[config.mk]
export PLATFORM = asap7
export DESIGN_NAME = mc_sequencer
export DESIGN_NICKNAME = d
export VERILOG_FILES = /design/src/rtl/mc_pkg.sv /design/src/rtl/mc_op_decode.sv /design/src/rtl/mc_sequencer.sv
export SDC_FILE = /design/constraint.sdc
export NUM_CORES = 1
export LEC_CHECK = 0
export ABC_AREA = 0
export ABC_CLOCK_PERIOD_IN_PS = 270
export BUFFER_PORTS_ARGS = -buffer_cell BUFx2_ASAP7_75t_R
export CORE_ASPECT_RATIO = 2
export CORE_MARGIN = 1.5
export CORE_UTILIZATION = 55
export CORNER = BC
export CTS_BUF_LIST = BUFx16f_ASAP7_75t_R
export CTS_CLUSTER_DIAMETER = 10
export DETAILED_ROUTE_END_ITERATION = 8
export PLACE_DENSITY_LB_ADDON = 0.05
export SETUP_SLACK_MARGIN = 2.0
export SYNTH_ARGS = -nofsm -noshare
export SYNTH_HDL_FRONTEND = slang
export SYNTH_HIERARCHICAL = 1
export SYNTH_MINIMUM_KEEP_SIZE = 0
export SYNTH_SLANG_ARGS = --single-unit
[constraint.sdc]
# times in ps, capacitances in fF
create_clock -name clk -period 270 [get_ports clk]
set_clock_uncertainty 20 [all_clocks]
set_input_delay 54 -clock clk [delete_from_list [all_inputs] [get_ports clk]]
set_output_delay 54 -clock clk [all_outputs]
set_load 2 [all_outputs]
[src/rtl/mc_pkg.sv]
// Shared types and constants for the multi-cycle MIPS sequencer.
// Opcode values are plain ints so each user can size them to its own OP_W.
package mc_pkg;

   typedef enum logic [2:0] {
      S_IDLE,
      S_FETCH,
      S_DECODE,
      S_EXEC,
      S_WB,
      S_HALT
   } state_t;

   localparam int OP_ADD  = 0;
   localparam int OP_SUB  = 1;
   localparam int OP_HALT = 63;

   localparam logic [1:0] ALU_NOP = 2'b00;
   localparam logic [1:0] ALU_ADD = 2'b01;
   localparam logic [1:0] ALU_SUB = 2'b10;

endpackage

[src/rtl/mc_op_decode.sv]
// Combinational opcode decode: ALU select plus legal/halt classification.
// HALT counts as legal; only unrecognised opcodes clear legal.
module op_decode
   import mc_pkg::*;
#(
   parameter int OP_W = 6
) (
   input  logic [OP_W-1:0] opcode,
   output logic [1:0]      alu_ctrl,
   output logic            legal,
   output logic            is_halt
);

   always_comb begin
      alu_ctrl = ALU_NOP;
      legal    = 1'b0;
      is_halt  = 1'b0;
      if (opcode == OP_W'(OP_ADD)) begin
         alu_ctrl = ALU_ADD;
         legal    = 1'b1;
      end else if (opcode == OP_W'(OP_SUB)) begin
         alu_ctrl = ALU_SUB;
         legal    = 1'b1;
      end else if (opcode == OP_W'(OP_HALT)) begin
         legal   = 1'b1;
         is_halt = 1'b1;
      end
   end

endmodule

[src/rtl/mc_sequencer.sv]
// Multi-cycle fetch/decode/exec/writeback sequencer for the single-ALU datapath.
// Every output except ir_load is a decode of registered state and opcode.
module mc_sequencer
   import mc_pkg::*;
#(
   parameter int OP_W          = 6,
   parameter int CNT_W         = 16,
   parameter int FETCH_TIMEOUT = 15
) (
   input  logic             clk,
   input  logic             rst,
   input  logic             start,
   output logic             imem_req,
   input  logic             imem_ack,
   input  logic [OP_W-1:0]  imem_opcode,
   output logic             ir_load,
   output logic             pc_inc,
   output logic             alu_en,
   output logic [1:0]       alu_ctrl,
   output logic             regwrite,
   output logic             busy,
   output logic             illegal,
   output logic             timeout,
   output logic             halted,
   output logic [CNT_W-1:0] retired
);

   localparam int WC_W = $clog2(FETCH_TIMEOUT + 1);

   state_t          state, state_n;
   logic [OP_W-1:0] opc;
   logic [WC_W-1:0] wcnt;
   logic            to_set;
   logic [1:0]      dec_ctrl;
   logic            dec_legal, dec_halt;

   op_decode #(.OP_W(OP_W)) u_dec (
      .opcode   (opc),
      .alu_ctrl (dec_ctrl),
      .legal    (dec_legal),
      .is_halt  (dec_halt)
   );

   always_comb begin
      state_n  = state;
      to_set   = 1'b0;
      imem_req = 1'b0;
      ir_load  = 1'b0;
      pc_inc   = 1'b0;
      alu_en   = 1'b0;
      alu_ctrl = ALU_NOP;
      regwrite = 1'b0;
      busy     = 1'b0;
      illegal  = 1'b0;
      halted   = 1'b0;
      unique case (state)
         S_IDLE: if (start) state_n = S_FETCH;
         S_FETCH: begin
            busy     = 1'b1;
            imem_req = 1'b1;
            ir_load  = imem_ack;
            // an ack on the limit cycle takes priority over the fault
            if (imem_ack) state_n = S_DECODE;
            else if (wcnt == WC_W'(FETCH_TIMEOUT - 1)) begin
               to_set  = 1'b1;
               state_n = S_HALT;
            end
         end
         S_DECODE: begin
            busy = 1'b1;
            if (dec_halt) state_n = S_HALT;
            else if (dec_legal) state_n = S_EXEC;
            else begin
               illegal = 1'b1;
               pc_inc  = 1'b1;
               state_n = S_FETCH;
            end
         end
         S_EXEC: begin
            busy     = 1'b1;
            alu_en   = 1'b1;
            alu_ctrl = dec_ctrl;
            state_n  = S_WB;
         end
         S_WB: begin
            busy     = 1'b1;
            alu_ctrl = dec_ctrl;
            regwrite = 1'b1;
            pc_inc   = 1'b1;
            state_n  = S_FETCH;
         end
         S_HALT: halted = 1'b1;
         default: state_n = S_IDLE;
      endcase
   end

   always_ff @(posedge clk) begin
      if (rst) begin
         state   <= S_IDLE;
         opc     <= '0;
         wcnt    <= '0;
         retired <= '0;
         timeout <= 1'b0;
      end else begin
         state <= state_n;
         if (ir_load) opc <= imem_opcode;
         // counter only runs across consecutive no-ack FETCH cycles
         if (state == S_FETCH && !imem_ack) wcnt <= wcnt + WC_W'(1);
         else wcnt <= '0;
         if (to_set) timeout <= 1'b1;
         if (state == S_WB && retired != '1) retired <= retired + CNT_W'(1);
      end
   end

endmodule

==> results of run 1 <==
-- what timing repair did --
action                     in CTS  in global routing
hold buffers                    0                  0
gates resized for setup         0                  1
setup endpoints to repair       0                  2
-- registers in the layout, summed over array words and instances, names as in the netlist --
signal,count
state,3
opc,6
wcnt,4
retired,16
timeout,1
-- metal layers --
metal	up-vias	global-route usage	wire, um
M3	75	0.147	263
M7	-	0	0
M4	25	0.0259	28
M1	705	-	-
M5	0	0.0237	16
M6	0	0	0
M2	930	0.107	152
-- path summary, 6_finish.rpt --
path | to | slack (ps) | from | depth (start not counted)
max reg2reg | retired[13]$_SDFFE_PP0P_ | 24 | retired[0]$_SDFFE_PP0P_ | 5
min reg2reg | retired[15]$_SDFFE_PP0P_ | 19 | retired[15]$_SDFFE_PP0P_ | 1
min | state[0]$_SDFFE_PP0P_ | 19 | rst | 2
max | pc_inc | 11 | opc[3]$_SDFFE_PP0P_ | 7
-- cell type report --
cell class | count | area [sq um]
Clock buffer | 5 | 1.60
Clock inverter | 2 | 0.0875
Fill cell | 228 | 11.5
Inverter | 37 | 1.63
Multi-Input combinational cell | 112 | 11.8
Sequential cell | 30 | 8.75
Tap cell | 66 | 1.92
Timing Repair Buffer | 42 | 3.15
-- critical path, stage by stage (launching register included) --
cell and delay [ps]:
DFFHQNx1 35, INVx1 10, AND4x1 16, AND3x4 22, OR2x6 19, OR4x1 27, NAND2x1 9, BUFx2 16
-- per-stage QoR --
step / cells / power, mW
2_1_floorplan: 187 / 0.234
3_3_place_gp: 287 / 0.245
3_5_place_dp: 287 / 0.246
4_1_cts: 294 / 0.487
5_1_grt: 294 / 0.495
6_report: 294 / 0.486
-- cell families after synthesis --
| kind of cell | Yosys count |
|---|---|
| xor+xnor | 5 |
| buf+inv | 45 |
| simple gates | 67 |
| flops | 30 |
| compound gates | 40 |
-- layout by cell type, fill, tap and decap left out, drive strengths merged --
cell    netlist  layout
XNOR2         3       3
AO221         1       1
NAND3         1       1
OR4           8       8
OR5           4       4
INV          37      39
AND3         11      11
OA211        11      11
AND4          2       2
NAND2         7       7
AND2          9       9
XOR2          2       2
BUF           8      47
AOI21         5       5
DFFHQN       30      30
NOR2          5       5
OR2           9       9
AO22          1       1
OAI21        11      11
OR3          11      11
OA21          2       2
AO21          9       9
-- power by group through the flow --
stage	Combinational [mW]	Clock (mW)	Sequential, mW
5_1_grt	0.0651	0.249	0.180
3_5_place_dp	0.0624	0	0.184
2_1_floorplan	0.0500	0	0.184
6_report	0.0624	0.243	0.180
3_3_place_gp	0.0613	0	0.184
4_1_cts	0.0626	0.244	0.180
==> key figures, run 1 <==
Power and ir drop
  • Static Leakage: ~19 nW
  • Internal Pwr Total: roughly 0.38 mW
  • Worst VDD drop: roughly 0.0083 V
  • Switching Fraction: 0.222
  • Power share of the combinational group: 0.129
  • Net Sw Power: between 0.1 and 0.15 mW
  • Pwr Density: approximately 17000 nW/um^2
  • Clock network fraction of design power: 0.500
  • Sequential cell fraction of total power: 0.372

Setup path
  • CP max FO: 4
  • Type of destination of the critical path: output port
  • Category of the worst setup path launch point: register
  • Startpoint-to-endpoint class of the critical path: reg -> out
  • Required time of the worst setup path: roughly 200 ps
  • Crit path DAT: 185 ps

Finish
  • Share of post-route cells with drive strength above 1: 0.377
  • Area grow syn2layout: 26.8%
  • Count of inserted antenna diode cells: 0
  • Utilization after layout: 0.715
  • Final design instance area without fill: 28.9 sq um
  • Fin nets: 238

Logic synthesis
  • Adder-cell share of the synthesized area: 0
  • Post-synthesis register bit count: 30
  • Post-synth design cell area: 22.8 sq um
  • Ranking of synthesized cells by area: DFFHQNx1, INVx1, OA211x2, OAI21x1, OR3x1
  • Post-synthesis simple-gate area fraction: 0.286
  • Gate count of the mapped netlist: ~190
  • Post-synth net total: around 200
  • Compound-cell area share of the yosys netlist: 0.194
  • XOR/XNOR Fraction of Synth Area: 0.0358
  • Average footprint of a synthesized cell: between 0.1 and 0.15 sq um
  • Largest area contributor in the synthesized netlist: DFFHQNx1
  • Most numerous cell types in the synthesized netlist: INVx1, DFFHQNx1, OA211x2, OAI21x1, OR3x1
  • Ys Warns: 33
  • Area share of the largest cell type after synthesis: 0.384
  • Part of the Yosys area used for sequential elements: 0.384
  • Most used flip-flop cell after synthesis: DFFHQNx1
  • Count leader, synth: INVx1
  • Combinational family with the most area after synthesis: simple AND/OR/NAND/NOR gates
  • Asr flop ratio synth: 0
  • Number of library cell types mapped by synthesis: 31

Clock network
  • Clock-pin slew of the registers on the worst-case setup and hold paths: 7 ps
  • Clock tree from TritonCTS: built
  • Clk sinks: 30
  • Total number of H-tree levels: 2
  • Master cell of the clock root buffer: BUFx16f
  • Clock latency of the later-clocked register in the worst-skew pair: ~31 ps
  • Clock buffer count from CTS: 5
  • Postcts setup bufs: 0
  • Clock buffer depth: 2

Drt
  • Drc violations: 0
  • Drt initial violations: 17
  • Vias after detailed routing: ~1700
  • First-pass DRT Iterations: 2
  • Total Wirelength: about 460 um
  • Antenna Nets Post-Route: 0
  • Routed wire per std cell: 1.56 um
  • Average via count per standard cell: between 5 and 6

Floorplan
  • Initial cell density of the core: 0.564
  • Row Count: 33
  • Die Y: between 10 and 15 um
  • Die Span X: 7.55 um
  • Core footprint: 40.4 sq um
  • Die footprint: roughly 91 sq um
  • Ports placed on the boundary: 37

Place
  • Placer Congestion: roughly 0.55
  • Sum of net half-perimeters after detailed placement: between 300 and 400 um
  • Cell area reported after detailed placement: ~27 sq um
  • Setup Slack @ Placement: ~24 ps
  • Buffers on Ports: 36

STA
  • Slew HR: 0.735
  • Count of final max-slew check failures: 0
  • Number of endpoints with negative hold slack in the final report: 0
  • Post-route setup slack: 10.8 ps
  • RSZ-0062 raised after global routing: no
  • Tmin final: roughly 260 ps
  • Worst Max-Slew Pin Slew: 84.7 ps
  • Final-layout setup total negative slack: 0 ps
  • Post-route clock period utilization: 0.960
  • Final setup violation count: 0
  • Max Clock Freq: a little under 4000 MHz
  • Worst Hold Slack: around 19 ps

Global routing
  • Number of global-route vias before repair: 1735
  • Maximum number of pins on one net before global-route repair: 18
  • Total global routing overflow: 0
  • GRT Util Overall: 0.0633
  • Global-route wire length before repair: 770 um

Outcome
  • Status: finished, final reports clean

Min path
  • Class of the tightest hold or removal check: in -> reg

Job
  • Max Cap Viol: 0
Note: power is estimated with default switching activity, not from simulation.
==> run 2: changes to the inputs <==
--- a/config.mk
+++ b/config.mk
@@ -12,7 +12,6 @@
 export CORE_MARGIN = 1.5
 export CORE_UTILIZATION = 55
 export CORNER = BC
-export CTS_BUF_LIST = BUFx16f_ASAP7_75t_R
 export CTS_CLUSTER_DIAMETER = 10
 export DETAILED_ROUTE_END_ITERATION = 8
 export PLACE_DENSITY_LB_ADDON = 0.05
==> key figures, run 2 (synthesis gave the netlist of run 1 again) <==
Outcome
  • Status: finished, final reports clean (unchanged)

Setup path
  • Type of destination of the critical path: output port (unchanged)
  • Category of the worst setup path launch point: register (unchanged)
  • CP max FO: 4 (unchanged)
  • Family of cells with the greatest summed delay on the critical path: simple AND/OR/NAND/NOR gates (unchanged)
  • Required time of the worst setup path: 196 ps (about the same)
  • CP cell instances: INVx2 -> AND4x1 -> AND3x4 -> OR2x6 -> OR4x1 -> NAND2x1 -> BUFx3 (was INVx1 -> AND4x1 -> AND3x4 -> OR2x6 -> OR4x1 -> NAND2x1 -> BUFx2)
  • Max incr delay on CP: 41 ps (was 35 ps)
  • Crit path DAT: 193 ps (was 185 ps)
  • Number of buffers and inverters on the critical path: 2 (unchanged)
  • Master of the slowest instance on the critical path: DFFHQNx1 (unchanged)
  • Startpoint-to-endpoint class of the critical path: reg -> out (unchanged)

Global routing
  • Total global routing overflow: 0 (unchanged)
  • Global-route wire length before repair: 760 um (was 770 um)
  • GRT Util Overall: 0.0622 (was 0.0633)
  • Number of global-route vias before repair: 1696 (was 1735)
  • Maximum number of pins on one net before global-route repair: 18 (unchanged)

Power and ir drop
  • Sequential cell fraction of total power: 0.535 (was 0.372)
  • Switching Fraction: 0.271 (was 0.222)
  • Static Leakage: 17.8 nW (was 18.8 nW)
  • Net Sw Power: 0.0897 mW (was 0.108 mW)
  • Power share of the combinational group: 0.195 (was 0.129)
  • Clock network fraction of design power: 0.270 (was 0.500)
  • Internal Pwr Total: 0.241 mW (was 0.378 mW)
  • Pwr Density: 11800 nW/um^2 (was 16800 nW/um^2)
  • Worst VDD drop: 0.00443 V (was 0.00832 V)

Place
  • Setup Slack @ Placement: 23.8 ps (unchanged)
  • Sum of net half-perimeters after detailed placement: 371 um (unchanged)
  • Buffers on Ports: 36 (unchanged)
  • Cell area reported after detailed placement: 27.2 sq um (unchanged)
  • Placed Cells: 287 (unchanged)
  • Placer Congestion: 0.546 (unchanged)

Floorplan
  • Die Y: 12.1 um (unchanged)
  • Die Span X: 7.55 um (unchanged)
  • Ports placed on the boundary: 37 (unchanged)
  • Die footprint: 91.4 sq um (unchanged)
  • Core footprint: 40.4 sq um (unchanged)
  • Initial cell density of the core: 0.564 (unchanged)
  • Row Count: 33 (unchanged)

STA
  • Final setup violation count: 0 (unchanged)
  • Worst Hold Slack: 10.9 ps (was 19.0 ps)
  • Post-route clock period utilization: 0.988 (was 0.960)
  • Number of endpoints with negative hold slack in the final report: 0 (unchanged)
  • RSZ-0062 raised after global routing: yes (was no)
  • Max Clock Freq: 3750 MHz (was 3860 MHz)
  • Worst Max-Slew Pin Slew: 84.8 ps (was 84.7 ps)
  • Count of final max-slew check failures: 0 (unchanged)
  • Tmin final: 267 ps (was 259 ps)
  • Slew HR: 0.735 (about the same)
  • Post-route setup slack: 3.23 ps (was 10.8 ps)

Finish
  • Flip-flop count of the largest register after layout: 16 (unchanged)
  • Register ranked first by flip-flop count: retired (unchanged)
  • Share of post-route cells with drive strength above 1: 0.398 (was 0.377)
  • Filler Cell Count: 234 (was 228)
  • Fin nets: 241 (was 238)
  • Leading cell types in the layout, fill and taps excluded: BUFx2, INVx1, DFFHQNx1 (was INVx1, BUFx2, DFFHQNx1)
  • Area grow syn2layout: 23.0% (was 26.8%)
  • Number of cells in the finished layout apart from fillers: 297 (was 294)
  • Final design instance area without fill: 28.0 sq um (was 28.9 sq um)
  • Count of inserted antenna diode cells: 0 (unchanged)
  • Most common cell after layout, fill and taps aside: BUFx2 (was INVx1)
  • Largest registers in the final layout: retired x16, opc x6, wcnt x4 (unchanged)

Drt
  • M3 WL: 256 um (was 263 um)
  • Vias after detailed routing: 1694 (was 1735)
  • Total Wirelength: 453 um (was 460 um)
  • Length of routed wiring on M2: 149 um (was 152 um)
  • Average via count per standard cell: 5.70 (was 5.90)
  • Routed wire per std cell: 1.53 um (was 1.56 um)
  • M4 Wirelength: 30 um (was 28 um)
  • First-pass DRT Iterations: 3 (was 2)
  • Drt initial violations: 30 (was 17)
  • Drc violations: 0 (unchanged)
  • Antenna Nets Post-Route: 0 (unchanged)

Clock network
  • Clock tree from TritonCTS: built (unchanged)
  • Number of hold-repair buffers added at the cts stage: 0 (unchanged)
  • Total number of H-tree levels: 2 (unchanged)
  • Clock buffer depth: 2 (unchanged)
  • Clock latency of the later-clocked register in the worst-skew pair: 36 ps (was 31 ps)
  • Master cell of the clock root buffer: BUFx2 (was BUFx16f)
  • Clock-pin slew of the registers on the worst-case setup and hold paths: 21 ps (was 7 ps)
  • Clk sinks: 30 (unchanged)
  • Clock buffer count from CTS: 5 (unchanged)

Min path
  • Class of the tightest hold or removal check: in -> reg (unchanged)

Job
  • Max Cap Viol: 0 (unchanged)
run 2: changes by cell type in the layout (fill, tap and decap cells not counted), sizes merged:
cell,change
BUF,+5
INV,-2
run 2: worst reg2reg max path: stages, from the launching register on:
cell	delay, ps
DFFHQNx1	50
OR5x2	47
OR5x1	54
OR3x1	34
OR3x1	24
AOI21x1	9
run 2: path summary, 6_finish.rpt:
check,slack [ps],endpoint,start,cells past startpoint
setup / recovery,3,pc_inc,opc[3]$_SDFFE_PP0P_,7
setup reg to reg,25,retired[13]$_SDFFE_PP0P_,retired[0]$_SDFFE_PP0P_,5
hold reg to reg,19,retired[15]$_SDFFE_PP0P_,retired[15]$_SDFFE_PP0P_,1
hold / removal,11,state[0]$_SDFFE_PP0P_,rst,2
run 2: metrics by stage:
step	power, mW	setup TNS, ps	utilization
after floorplan	0.234	0	-
after global placement	0.245	0	0.673
after detailed placement	0.246	0	0.673
after CTS	0.330	0	0.688
after global routing	0.339	-4.04	0.693
final	0.331	0	0.693
run 2: routing by layer:
| metal | global-route usage | share of wire | vias up |
|---|---|---|---|
| M5 | 0.0224 | 0.035 | 0 |
| M3 | 0.144 | 0.57 | 79 |
| M7 | 0 | 0 | - |
| M4 | 0.0228 | 0.066 | 22 |
| M1 | - | - | 711 |
| M6 | 0 | 0 | 0 |
| M2 | 0.108 | 0.33 | 882 |
run 2: final cells by class:
class	instances	area (sq um)	share of cell area
Clock buffer	7	0.510	0.0182
Inverter	37	1.65	0.0588
Multi-Input combinational cell	112	11.8	0.419
Sequential cell	30	8.75	0.312
Tap cell	66	1.92	0.0687
Timing Repair Buffer	45	3.44	0.123
run 2: what timing repair did:
item,in CTS,in global routing
setup endpoints to repair,2,4
pin swaps,1,2
setup buffers,1,2
gates resized for setup,1,3
run 2: power groups by stage:
stage / logic [mW] / clock network (mW) / registers (mW)
after floorplan: 0.0500 / 0 / 0.184
after global placement: 0.0613 / 0 / 0.184
after detailed placement: 0.0624 / 0 / 0.184
after CTS: 0.0633 / 0.0898 / 0.177
after global routing: 0.0674 / 0.0941 / 0.177
final: 0.0646 / 0.0892 / 0.177
